[src/rtl/alu_pkg.sv]
// Shared types and default sizing for the sequential wide adder.
// The state encoding and slice geometry defaults live here.
package alu_pkg;

  typedef enum logic [1:0] {
    IDLE   = 2'd0,
    RUN    = 2'd1,
    FINISH = 2'd2
  } state_t;

  localparam int DEF_WIDTH  = 4;
  localparam int DEF_SLICES = 4;

endpackage

[src/rtl/adder_full.sv]
// Combinational WIDTH-bit ripple slice adder with carry in and carry out.
module ADDER_FULL #(
  parameter int WIDTH = 4
) (
  input  logic [WIDTH-1:0] A,
  input  logic [WIDTH-1:0] B,
  input  logic             C_IN,
  output logic [WIDTH-1:0] SUM,
  output logic             C_OUT
);

  logic [WIDTH:0] total_s;

  assign total_s = {1'b0, A} + {1'b0, B} + {{WIDTH{1'b0}}, C_IN};
  assign SUM     = total_s[WIDTH-1:0];
  assign C_OUT   = total_s[WIDTH];

endmodule

[src/rtl/wide_add_sequencer.sv]
// Adds two N-bit operands one WIDTH-bit slice per clock through a single
// shared slice adder, then pulses DONE and holds SUM/C_OUT/OVF.
module wide_add_sequencer
  import alu_pkg::*;
#(
  parameter int WIDTH  = DEF_WIDTH,
  parameter int SLICES = DEF_SLICES
) (
  input  logic                      CLK,
  input  logic                      RST,
  input  logic                      START,
  input  logic [WIDTH*SLICES-1:0]   A,
  input  logic [WIDTH*SLICES-1:0]   B,
  input  logic                      C_IN,
  output logic                      BUSY,
  output logic                      DONE,
  output logic [WIDTH*SLICES-1:0]   SUM,
  output logic                      C_OUT,
  output logic                      OVF
);

  localparam int N  = WIDTH * SLICES;
  localparam int IW = $clog2(SLICES) + 1;

  state_t           state_r;
  state_t           next_state_s;
  logic [N-1:0]     op_a_r;
  logic [N-1:0]     op_b_r;
  logic [N-1:0]     sum_r;
  logic [IW-1:0]    idx_r;
  logic             carry_r;
  logic             c_out_r;
  logic             ovf_r;
  logic             busy_r;
  logic             done_r;
  logic             accept_s;
  logic             last_s;
  logic [WIDTH-1:0] slice_a_s;
  logic [WIDTH-1:0] slice_b_s;
  logic [WIDTH-1:0] slice_sum_s;
  logic             slice_carry_s;

  assign accept_s  = START && (state_r != RUN);
  assign last_s    = (idx_r == IW'(SLICES - 1));
  assign slice_a_s = op_a_r[int'(idx_r) * WIDTH +: WIDTH];
  assign slice_b_s = op_b_r[int'(idx_r) * WIDTH +: WIDTH];

  ADDER_FULL #(.WIDTH(WIDTH)) u_slice_adder (
    .A     (slice_a_s),
    .B     (slice_b_s),
    .C_IN  (carry_r),
    .SUM   (slice_sum_s),
    .C_OUT (slice_carry_s)
  );

  // Next-state decode: START is honoured only outside RUN.
  always_comb begin
    next_state_s = state_r;
    case (state_r)
      IDLE:    if (START) next_state_s = RUN;    else next_state_s = IDLE;
      RUN:     if (last_s) next_state_s = FINISH; else next_state_s = RUN;
      FINISH:  if (START) next_state_s = RUN;    else next_state_s = IDLE;
      default: next_state_s = IDLE;
    endcase
  end

  // State plus BUSY/DONE registered from the next state so they align with it.
  always_ff @(posedge CLK or posedge RST) begin
    if (RST) begin
      state_r <= IDLE;
      busy_r  <= 1'b0;
      done_r  <= 1'b0;
    end else begin
      state_r <= next_state_s;
      busy_r  <= (next_state_s == RUN);
      done_r  <= (next_state_s == FINISH);
    end
  end

  // Operand capture and slice-by-slice accumulation; overflow uses the top slice.
  always_ff @(posedge CLK or posedge RST) begin
    if (RST) begin
      op_a_r  <= '0;
      op_b_r  <= '0;
      sum_r   <= '0;
      idx_r   <= '0;
      carry_r <= 1'b0;
      c_out_r <= 1'b0;
      ovf_r   <= 1'b0;
    end else if (accept_s) begin
      op_a_r  <= A;
      op_b_r  <= B;
      sum_r   <= '0;
      idx_r   <= '0;
      carry_r <= C_IN;
      c_out_r <= 1'b0;
      ovf_r   <= 1'b0;
    end else if (state_r == RUN) begin
      sum_r[int'(idx_r) * WIDTH +: WIDTH] <= slice_sum_s;
      carry_r <= slice_carry_s;
      idx_r   <= idx_r + IW'(1);
      if (last_s) begin
        c_out_r <= slice_carry_s;
        ovf_r   <= (op_a_r[N-1] == op_b_r[N-1]) && (slice_sum_s[WIDTH-1] != op_a_r[N-1]);
      end
    end
  end

  assign BUSY  = busy_r;
  assign DONE  = done_r;
  assign SUM   = sum_r;
  assign C_OUT = c_out_r;
  assign OVF   = ovf_r;

endmodule

[config.mk]
export PLATFORM = ihp-sg13g2
export DESIGN_NAME = wide_add_sequencer
export DESIGN_NICKNAME = d
export VERILOG_FILES = /design/src/rtl/alu_pkg.sv /design/src/rtl/adder_full.sv /design/src/rtl/wide_add_sequencer.sv
export SDC_FILE = /design/constraint.sdc
export NUM_CORES = 1
export LEC_CHECK = 0
export ABC_AREA = 0
export BUFFER_PORTS_ARGS = -buffer_cell sg13g2_buf_2
export CORE_AREA = 25 25 156 159
export DETAILED_ROUTE_END_ITERATION = 8
export DIE_AREA = 0 0 181 184
export GPL_TIMING_DRIVEN = 1
export PLACE_DENSITY = 0.5
export RECOVER_POWER = 100
export SYNTH_ARGS = -nofsm -noshare
export SYNTH_HDL_FRONTEND = slang
export SYNTH_SLANG_ARGS = --single-unit
[constraint.sdc]
create_clock -name CLK -period 1.2 [get_ports CLK]
set_input_delay 0.06 -clock CLK [delete_from_list [all_inputs] [get_ports CLK]]
set_output_delay 0.06 -clock CLK [all_outputs]
set_load 0.05 [all_outputs]
==> results of run 1 <==
[cell type report]
type	count	area [um2]	share of cell area, %
multi-input combinational	159	2140	31.7
clock buffer	15	174	2.58
timing repair buffer	173	1670	24.6
inverter	6	32.7	0.483
sequential	56	2750	40.6
[worst min-delay path by stage]
stage	startpoint	slack, ns	to
floorplan	START	0.16	BUSY
global placement	B[0]	0.25	op_b_r[0]
detailed placement	A[5]	0.25	op_a_r[5]
CTS	B[2]	0.00006	op_b_r[2]
global route	C_IN	0.10	carry_r
finish	RST	0.12	SUM[13]
[kinds of logic after synthesis]
family                 count (synthesis)
buffers and inverters                 17
XOR/XNOR                              12
flip-flops                            56
AO/OA/AOI/OAI                         30
AND/OR/NAND/NOR                       68
multiplexers                          49
[critical path, cell delays in order (launching register included)]
cell and delay [ns]:
dfrbpq_2 0.25, mux4_1 0.30, buf_1 0.09, or2_1 0.11, nand3_1 0.05, a221oi_1 0.08
buf_1 0.10, or4_1 0.20, nand3_1 0.04
[per-layer routing]
metal | global-route usage (%) | vias up | part of all wire [%]
Metal5 | 0 | - | 0
Metal4 | 0 | 0 | 0.21
Metal2 | 10.3 | 953 | 53
Metal3 | 7.40 | 5 | 46
Metal1 | - | 1223 | -
[sequential cells by signal (all words and copies together), names as in the netlist, 3 cells and up]
register,cells
op_b_r,16
op_a_r,16
idx_r,3
SUM,16
[layout by cell type, fill, tap and decap left out, types with 2 or more instances in the layout]
master / n
nand2_1: 14
o21ai_1: 18
and3_1: 2
mux4_1: 9
dfrbpq_2: 3
or2_1: 3
dfrbpq_1: 53
nand2_2: 3
nand2b_1: 6
a21o_1: 4
xor2_1: 9
buf_2: 44
inv_1: 6
mux2_1: 40
a21oi_1: 4
xnor2_1: 3
dlygate4sd3_1: 33
and2_1: 14
nand3_1: 9
buf_1: 99
a221oi_1: 2
buf_4: 11
nor2_1: 12
[power groups by stage]
stage	Clock (W)	Combinational, W	Sequential [W]
detailed placement	0	0.00418	0.00405
global route	0.000822	0.00468	0.00407
CTS	0.000759	0.00423	0.00402
finish	0.000735	0.00420	0.00399
floorplan	0	0.00248	0.00425
global placement	0	0.00415	0.00405
[stage by stage]
| step | util, % | cells | power (W) | worst slack [ns] | instance area (um2) |
|---|---|---|---|---|---|
| after floorplan | - | 232 | 0.00673 | -0.0554 | 5030 |
| after global placement | 35.2 | 360 | 0.00820 | -0.135 | 6080 |
| after detailed placement | 35.2 | 361 | 0.00823 | -0.190 | 6090 |
| after CTS | 37.2 | 385 | 0.00901 | -0.122 | 6420 |
| after global routing | 39.2 | 409 | 0.00957 | -0.236 | 6760 |
| final | 39.2 | 409 | 0.00893 | -0.130 | 6760 |
[repair_timing]
action                                  in CTS  in global routing
hold buffers                                 9                 24
pin swaps                                    8                 10
gates resized for setup                      5                  8
setup buffers                                2                  2
endpoints found under the setup margin      19                 20
hold endpoints to repair                     9                 24
==> impl_results.md, run 1 <==
* Synth area leader: dfrbpq_1
* Initial DRT Pass Iterations at 4
* Worst Setup Start Kind: register
* Top post-synthesis cells by area: dfrbpq_1 (55%), mux2_1 (14%), mux4_1 (6.8%)
* LEAKAGE at 699 nW
* Fin crit share at 111%
* Gate Count Post-Synth at 232
* Layout Nets at between 400 and 500
* Max cap viols at 0
* Final-report hold violation count at 0
* # DRC at 0
* Final Wtd Congestion at between 0.4 and 0.5
* Crit-path max FO at 5
* Fmax at ~750 MHz
* Skew final at around 0.0079 ns
* P&R area growth vs syn at 34.7%
* Number of global-route vias before repair at 2399
* Iter 0 DRT Violations at 53
* Largest net degree at the start of global routing at 9
* Mapped cell area at ~5000 um2
* Worst skew pair latency at around 0.24 ns
* Simple-gate share of the synthesized area at 11.6%
* IO Port Bufs at 55
* Power Internal at 0.00613 W
* Final wirelength at between 10 and 15 mm
* FILL cells at 1081
* Max-fanout violation count at 0
* Distinct cells, synth at 26
* Psw at roughly 0.0028 W
* Critical path arrival at between 1 and 1.5 ns
* GRT Overall Usage at 4.35%
* Failing checks: setup timing
* Part of the power in registers at around 45%
* Syn Nets at around 270
* Proportion of synthesized area in mux cells at a little over a fifth
* Row count at 35
* Worst setup path endpoint: OVF
* #FFs+latches synth at 56
* Most used DFF post-synth: dfrbpq_1
* Gr ovfl total at 0
* Unrepaired setup endpoints after global routing: yes
* Via Count at between 2000 and 2500
* Most instantiated library cell after synthesis: dfrbpq_1
* Fraction of final layout cells sized beyond drive strength 1 at 15.6%
* Clock slew seen by the registers of the worst setup and hold paths at about 0.06 ns
* CTS tree: done
* Hold WC Path Type: input port to asynchronous set/reset pin
* Slew @ Worst Pin at between 0.3 and 0.4 ns
* CTS root buffer: buf_4
* R2r worst-path depth at 8
* Final setup viols at 27
* Worst setup startpoint: idx_r[0]
* Num Clock Sinks at between 50 and 60
* Hpwl dp at 8.57 mm
* Routed Antenna Nets at 0
* XOR/XNOR share of the synthesized area at 3.47%
* Starting Density at 29.1%
* Io pins at between 50 and 60
* Register area share after synthesis at a little over half
* Metal3 wire length at 4.95 mm
* Setup crit end kind: register
* Die area at roughly 33000 um2
* Metal4 wire len at 22 um
* Die outline height at about 180 um
* Die W at ~180 um
* Core ar. at between 15000 and 20000 um2
* CP Class: register to register
* Antenna Cells at 0
* Top-area cell type share of the netlist area at 54.6%
* Compound-gate portion of the synthesized area at 6.07%
* Cell Pwr Density at roughly 1300 nW/um2
* WHS at between 0.1 and 0.15 ns
* Clock buffer depth at 2
* Clk network pwr share at between 8 and 9%
* Most instantiated cells after synthesis: dfrbpq_1 (56), mux2_1 (40), o21ai_1 (18), nand2_1 (17), and2_1 (14)
* N_taps at 0
* Fin worst setup slack at -0.130 ns
* First-pass GRT wire length at 16.1 mm
* Minimum clock period at 1.33 ns
* Vias per inst at about 5.3
* Comb power frac at ~47%
* Largest family of logic cells by synthesized area: multiplexers
* Synth Area per Inst at 21.6 um2
* Initial antenna violation count at 0
* CTS Buf Count at 9
* Rel. slew slack at ~86%
* Launch point of the worst reg-to-reg path: idx_r[0]
* R2R Setup Slk at -0.13 ns
* Metal2 WL at 5.68 mm
* VDD IR max at roughly 30000 uV
* Setup total negative slack at -1.58 ns
* H-tree depth at 3
* CP Data Required Time at about 1.3 ns
* Switching Share at 31.3%
* Routed WL per cell at approximately 26 um
* R2r endpoint: OVF
* Syn. warnings at 1
* Pins Over Slew Limit at 0
* Status: finished, violations left
(Power assumes the default switching activity.)
==> inputs of run 2 (changes only) <==
Settings changed: PLACE_DENSITY 0.5 to default, PLACE_DENSITY_LB_ADDON from default to 0.2, RECOVER_POWER 100 to default.
==> run 2 against run 1 <==
Against the previous run:
- the flow still finishes with violations (setup timing)
- critical path depth stayed put
- non-clock buffer count decreased by 2
- sequential share of layout area shrank 0.16 points
- power increased by 0.38%
- sequential cell count did not move
- critical endpoint unchanged
- sequential power barely moved
==> impl_results.md, run 2 (synthesis gave the netlist of run 1 again) <==
* Cell family with most CP delay: compound AO/OA/AOI/OAI gates
* Fin cells at 407 (-0.49%)
* Fin crit share at 113% (+2.5 points)
* Routed WL per cell at 26.2 um (+0.51%)
* Io pins at 56 (unchanged)
* Fmax at 735 MHz (-2.2%)
* Metal4 wire len at 58 um (+160%)
* CTS Buf Count at 9 (unchanged)
* Initial antenna violation count at 0 (unchanged)
* Layout Nets at 439 (-0.45%)
* # DRC at 0 (unchanged)
* Cell Pwr Density at 1320 nW/um2 (about the same)
* Most frequent cells in the layout: buf_1 (75), buf_2 (67), dfrbpq_1 (53)
* LEAKAGE at 700 nW (+0.18%)
* CTS root buffer: buf_4
* Vias per inst at 5.49 (+2.9%)
* Worst skew pair latency at 0.25 ns (about the same)
* Hold Path Origin: B[6]
* Number of global-route vias before repair at 2537 (+5.8%)
* Slew @ Worst Pin at 0.307 ns (-0.0411 ns)
* N_taps at 0 (unchanged)
* Failing checks: setup timing
* Max cap viols at 0 (unchanged)
* Final setup viols at 20 (-26%)
* Final-report hold violation count at 0 (unchanged)
* R2R Setup Slk at -0.16 ns (-0.03 ns)
* VDD IR max at 16800 uV (-44%)
* CP Class: register to register
* CTS tree: done
* Die outline height at 184 um (unchanged)
* Max-fanout violation count at 0 (unchanged)
* H-tree depth at 3 (unchanged)
* Register area at 2750 um2 (unchanged)
* IO Port Bufs at 55 (unchanged)
* Gr ovfl total at 0 (unchanged)
* Minimum clock period at 1.36 ns (+0.0297 ns)
* P&R area growth vs syn at 35.3%
* Skew final at 0.0135 ns (+0.00563 ns)
* Unrepaired setup endpoints after global routing: yes
* Rel. slew slack at 87.8% (+1.6 points)
* Fin worst setup slack at -0.160 ns (-0.0297 ns)
* Clock slew seen by the registers of the worst setup and hold paths at 0.06 ns (about the same)
* Most common library cell in the layout ignoring fill and taps: buf_1
* Largest net degree at the start of global routing at 9 (unchanged)
* Pins Over Slew Limit at 0 (unchanged)
* Power, Total at 0.00897 W (+0.38%)
* Clock buffer depth at 2 (unchanged)
* Via Count at 2234 (+2.4%)
* Hpwl dp at 8.34 mm (-2.6%)
* FILL cells at 1070 (-1.0%)
* GRT Overall Usage at 4.49% (+0.14 points)
* Hold WC Path Type: input port to register
* Worst hold path endpoint: op_b_r[6]
* Metal2 WL at 5.55 mm (-2.3%)
* Antenna Cells at 0 (unchanged)
* Fraction of final layout cells sized beyond drive strength 1 at 21.9% (+6.2 points)
* Launch point of the worst reg-to-reg path: idx_r[0]
* Initial DRT Pass Iterations at 4 (unchanged)
* Iter 0 DRT Violations at 107 (+100%)
* Core ar. at 17300 um2 (unchanged)
* R2r worst-path depth at 8 (unchanged)
* CP Data Required Time at 1.33 ns (about the same)
* Critical path arrival at 1.49 ns (+0.04 ns)
* Starting Density at 29.1% (unchanged)
* Placed cells at 361 (unchanged)
* Final wirelength at 10.6 mm (about the same)
* Setup total negative slack at -1.47 ns (+0.109 ns)
* Worst Setup Start Kind: register
* CP max stage cell: mux4_1
* Hold Path Cell Cnt at 2
* Die area at 33300 um2 (unchanged)
* Row count at 35 (unchanged)
* Num Clock Sinks at 56 (unchanged)
* CP cell instances: buf_8 > mux4_1 > a22oi_1 > a21oi_2 > a221oi_1 > buf_1 > or4_1 > nand3_1
* Post-placement setup slack at -0.140 ns (+0.0497 ns)
* Setup crit end kind: register
* Max incr delay on CP at 0.27 ns (-0.03 ns)
* Routed Antenna Nets at 0 (unchanged)
* Buffers & Inverters on Critical Path at 2 (unchanged)
* First-pass GRT wire length at 16.8 mm (+4.2%)
* Metal3 wire length at 5.04 mm (+1.9%)
* Die W at 181 um (unchanged)
* Final Wtd Congestion at 0.486 (-1.4%)
* Status: finished, violations left
* R2r endpoint: OVF
* Crit-path max FO at 6 (+1)
* Multi-input gate area in the final layout at 2140 um2 (unchanged)
-- run 2: cell count changes in the layout (fill, tap and decap cells not counted) --
cell           before  now
buf_1              99   75
buf_2              44   67
buf_8               1    2
dlygate4sd3_1      33   31
inv_1               6    5
inv_2               0    1
nand2_1            14   15
nand2_2             3    2
nor2_1             12   11
nor2_2              1    2
-- run 2: through the flow --
| stage | cell area (um2) | hold slack, ns | util [%] |
|---|---|---|---|
| 2_1_floorplan | 5030 | 0.159 | - |
| 3_3_place_gp | 6090 | 0.252 | 35.3 |
| 3_5_place_dp | 6090 | 0.253 | 35.3 |
| 4_1_cts | 6700 | 0.000720 | 38.8 |
| 5_1_grt | 6790 | 0.00241 | 39.3 |
| 6_report | 6790 | 0.0191 | 39.3 |
-- run 2: worst max path at each step --
stage	cells after the start	end	startpoint
global placement	7	SUM[3]	idx_r[0]
detailed placement	9	SUM[15]	idx_r[1]
global route	8	OVF	idx_r[0]
CTS	7	SUM[11]	idx_r[0]
finish	8	OVF	idx_r[0]
floorplan	7	SUM[11]	idx_r[0]
-- run 2: repair_timing --
action | 4_1_cts | 5_1_grt
hold endpoints to repair | 26 | 5
endpoints found under the setup margin | 21 | 21
setup buffers | 1 | 2
hold buffers | 26 | 5
pin swaps | 7 | 4
resized for setup | 7 | 2
-- run 2: layout make-up --
| type | instances | share of cell area (%) |
|---|---|---|
| Sequential cell | 56 | 40.5 |
| Multi-Input combinational cell | 159 | 31.6 |
| Timing Repair Buffer | 171 | 24.9 |
| Clock buffer | 15 | 2.56 |
| Inverter | 6 | 0.508 |
-- run 2: metal layers --
metal	vias up	part of all wire, %	global-route usage [%]
Metal5	-	0	0
Metal4	0	0.54	0
Metal3	15	47	7.59
Metal2	993	52	10.7
Metal1	1226	-	-
-- run 2: report_power, final --
group / internal (W) / switching, W / total [W]
clock network: 0.000333 / 0.000429 / 0.000763
registers: 0.00366 / 0.000310 / 0.00397
logic: 0.00215 / 0.00208 / 0.00424
total: 0.00614 / 0.00282 / 0.00897
==> inputs of run 3 (changes only) <==
Settings changed: SYNTH_HIERARCHICAL from default to 1.
==> run 3 against run 2 <==
Against the previous run:
- synthesized area increased by 0.58%
- the flow still finishes with violations (setup timing)
- die area unchanged
- synthesized cell count fell by 3.4%
- largest power group unchanged
- core utilization is 0.33 points lower
==> impl_results.md, run 3 <==
* Status: finished, violations left
* Failing checks: setup timing
* IO Port Bufs at 55 (unchanged)
* Die area at 33300 um2 (unchanged)
* Clock buffer depth at 2 (unchanged)
* First-pass GRT wire length at 15.7 mm (-6.2%)
* Pins Over Slew Limit at 0 (unchanged)
* Largest family of logic cells by synthesized area: multiplexers
* Placed cells at 340 (-5.8%)
* Worst setup path endpoint: SUM[7]
* Register area share after synthesis at 54.3% (-0.31 points)
* Layout Nets at 419 (-4.6%)
* Top post-synthesis cells by area: dfrbpq_1 (54%), mux2_1 (17%), mux4_1 (6.0%)
* Mapped cell area at 5050 um2 (+0.58%)
* Io pins at 56 (unchanged)
* # DRC at 0 (unchanged)
* Worst setup startpoint: idx_r[0]
* Num Clock Sinks at 56 (unchanged)
* Proportion of synthesized area in mux cells at 22.9% (+1.6 points)
* Cell Pwr Density at 1370 nW/um2 (+3.8%)
* Via Count at 2144 (-4.0%)
* CP Class: register to register
* Rel. slew slack at 87.7% (about the same)
* Hold WC Path Type: input port to register
* Starting Density at 29.2% (+0.17 points)
* Gr ovfl total at 0 (unchanged)
* Distinct cells, synth at 32 (+23%)
* Worst Setup Start Kind: register
* Minimum clock period at 1.50 ns (+0.143 ns)
* Die outline height at 184 um (unchanged)
* Slew @ Worst Pin at 0.307 ns (+0.000408 ns)
* Unrepaired setup endpoints after global routing: yes
* Core ar. at 17300 um2 (unchanged)
* Largest net degree at the start of global routing at 9 (unchanged)
* Final-report hold violation count at 0 (unchanged)
* Crit-path max FO at 7 (+1)
* CP dominant cell by count: o21ai_1
* Syn. warnings at 4 (+3)
* Post-DP Area at 6030 um2 (-1.0%)
* Most instantiated library cell after synthesis: dfrbpq_1
* Fin worst setup slack at -0.303 ns (-0.143 ns)
* CTS root buffer: buf_4
* GRT Overall Usage at 4.19% (-0.30 points)
* Max cap viols at 0 (unchanged)
* LEAKAGE at 701 nW (+0.18%)
* XOR/XNOR share of the synthesized area at 2.30% (-1.2 points)
* N_taps at 0 (unchanged)
* Hpwl dp at 8.09 mm (-3.0%)
* Initial DRT Pass Iterations at 4 (unchanged)
* Gate Count Post-Synth at 224 (-3.4%)
* Final setup viols at 19 (-5.0%)
* Fmax at 665 MHz (-9.5%)
* Most instantiated cells after synthesis: dfrbpq_1 (56), mux2_1 (47), a21oi_1 (18), inv_1 (17), o21ai_1 (13)
* CP Data Required Time at 1.31 ns (-0.02 ns)
* CTS Buf Count at 9 (unchanged)
* Worst skew pair latency at 0.24 ns (about the same)
* Final Wtd Congestion at 0.488 (+0.58%)
* R2R Setup Slk at -0.30 ns (-0.14 ns)
* R2r worst-path depth at 9 (+1)
* Launch point of the worst reg-to-reg path: idx_r[0]
* Number of global-route vias before repair at 2349 (-7.4%)
* Skew final at 0.00925 ns (-0.00428 ns)
* Iter 0 DRT Violations at 66 (-38%)
* Max-fanout violation count at 0 (unchanged)
* Fin cells at 388 (-4.7%)
* CP cell instances: mux4_1 > nor2b_2 > a22oi_1 > inv_1 > o21ai_1 > xnor2_1 > buf_2 > nand4_1 > o21ai_1
* #FFs+latches synth at 56 (unchanged)
* Antenna Cells at 0 (unchanged)
* Final wirelength at 10.1 mm (-5.1%)
* Vias per inst at 5.53 (+0.67%)
* Fin crit share at 125% (+12 points)
* Fraction of final layout cells sized beyond drive strength 1 at 26.3% (+4.4 points)
* Clock slew seen by the registers of the worst setup and hold paths at 0.05 ns (about the same)
* Setup crit end kind: register
* Initial antenna violation count at 0 (unchanged)
* Max incr delay on CP at 0.29 ns (+0.02 ns)
* Die W at 181 um (unchanged)
* Synth Area per Inst at 22.5 um2 (+4.2%)
* Utilization after layout at 39.0% (-0.33 points)
* Top-area cell type share of the netlist area at 54.3% (-0.31 points)
* Critical path arrival at 1.62 ns (+0.13 ns)
* H-tree depth at 3 (unchanged)
* FILL cells at 1086 (+1.5%)
* P&R area growth vs syn at 33.4%
* Synth area leader: dfrbpq_1
* R2r endpoint: SUM[7]
* Row count at 35 (unchanged)
* Most common library cell in the layout ignoring fill and taps: buf_2
* Most frequent cells in the layout: buf_2 (68), buf_1 (64), dfrbpq_1 (55)
* VDD IR max at 27500 uV (+63%)
* Routed Antenna Nets at 0 (unchanged)
* Syn Nets at 260 (-3.0%)
* Design area at 6740 um2 (-0.83%)
* Simple-gate share of the synthesized area at 8.19% (-3.4 points)
* WHS at 0.0139 ns (-0.00523 ns)
* Most used DFF post-synth: dfrbpq_1
* Compound-gate portion of the synthesized area at 6.32% (+0.25 points)
* CP max stage cell: dfrbpq_2
* Routed WL per cell at 26.1 um (-0.42%)
* CTS tree: done
## run 3: cell count changes after synthesis, moves of 8 or more
cell and change:
a21oi_1 +14, and2_1 -13, nand2_1 -13, inv_1 +11, nor2_1 -11, nor2b_1 +8
## run 3: layout make-up
type	instances	area (um2)	share of cell area (%)
Multi-Input combinational cell	136	2030	30.2
Sequential cell	56	2750	40.8
Clock buffer	16	181	2.69
Timing Repair Buffer	163	1680	25.0
Inverter	17	94.3	1.40
## run 3: kinds of logic (layout without fill, tap and decap cells)
kind of cell | count (synthesis) | count (layout)
DFF | 56 | 56
muxes | 55 | 55
and+or+nand+nor | 39 | 39
AOI/OAI and AO/OA | 34 | 34
buffers and inverters | 32 | 196
xor gates and xnor gates | 8 | 8
## run 3: layer usage
layer / routed length [um] / vias to the layer above / track usage [%]
Metal3: 4500 / 16 / 6.74
Metal2: 5550 / 956 / 10.4
Metal1: - / 1172 / -
Metal4: 61 / 0 / 0
Metal5: 0 / - / 0
## run 3: power breakdown
part | switching, W | internal (W)
clock | 0.000406 | 0.000342
combinational | 0.00209 | 0.00242
sequential | 0.000320 | 0.00365
## run 3: what timing repair did
action	CTS	global route
pin swaps	8	6
endpoints found under the setup margin	19	19
resized for setup	6	1
setup buffers	2	3
hold buffers	23	7
endpoints found under the hold margin	23	7
## run 3: worst min-delay path by stage
stage | start | endpoint | slack, ns | cells after the start
detailed placement | B[9] | op_b_r[9] | 0.25 | 2
global route | A[14] | op_a_r[14] | 0.0004 | 2
global placement | A[2] | op_a_r[2] | 0.25 | 2
CTS | A[12] | op_a_r[12] | 0.0008 | 2
floorplan | B[6] | op_b_r[6] | 0.19 | 1
finish | A[14] | op_a_r[14] | 0.01 | 2
## run 3: per-stage QoR
stage                     setup TNS (ns)  setup WS (ns)  total power [W]
final                              -3.53         -0.303          0.00923
after global routing               -5.15         -0.393          0.00982
after CTS                          -3.43         -0.300          0.00926
after detailed placement           -3.42         -0.327          0.00834
after global placement             -3.12         -0.301          0.00832
after floorplan                    -1.21         -0.271          0.00692
## run 3: critical path: cells and delay by family (launching register included)
kind                      cells  cell delay, ns
AOI/OAI and AO/OA             3            0.30
DFF                           1            0.29
muxes                         1            0.26
and+or+nand+nor               2            0.19
buffers and inverters         2            0.19
xor gates and xnor gates      1            0.16
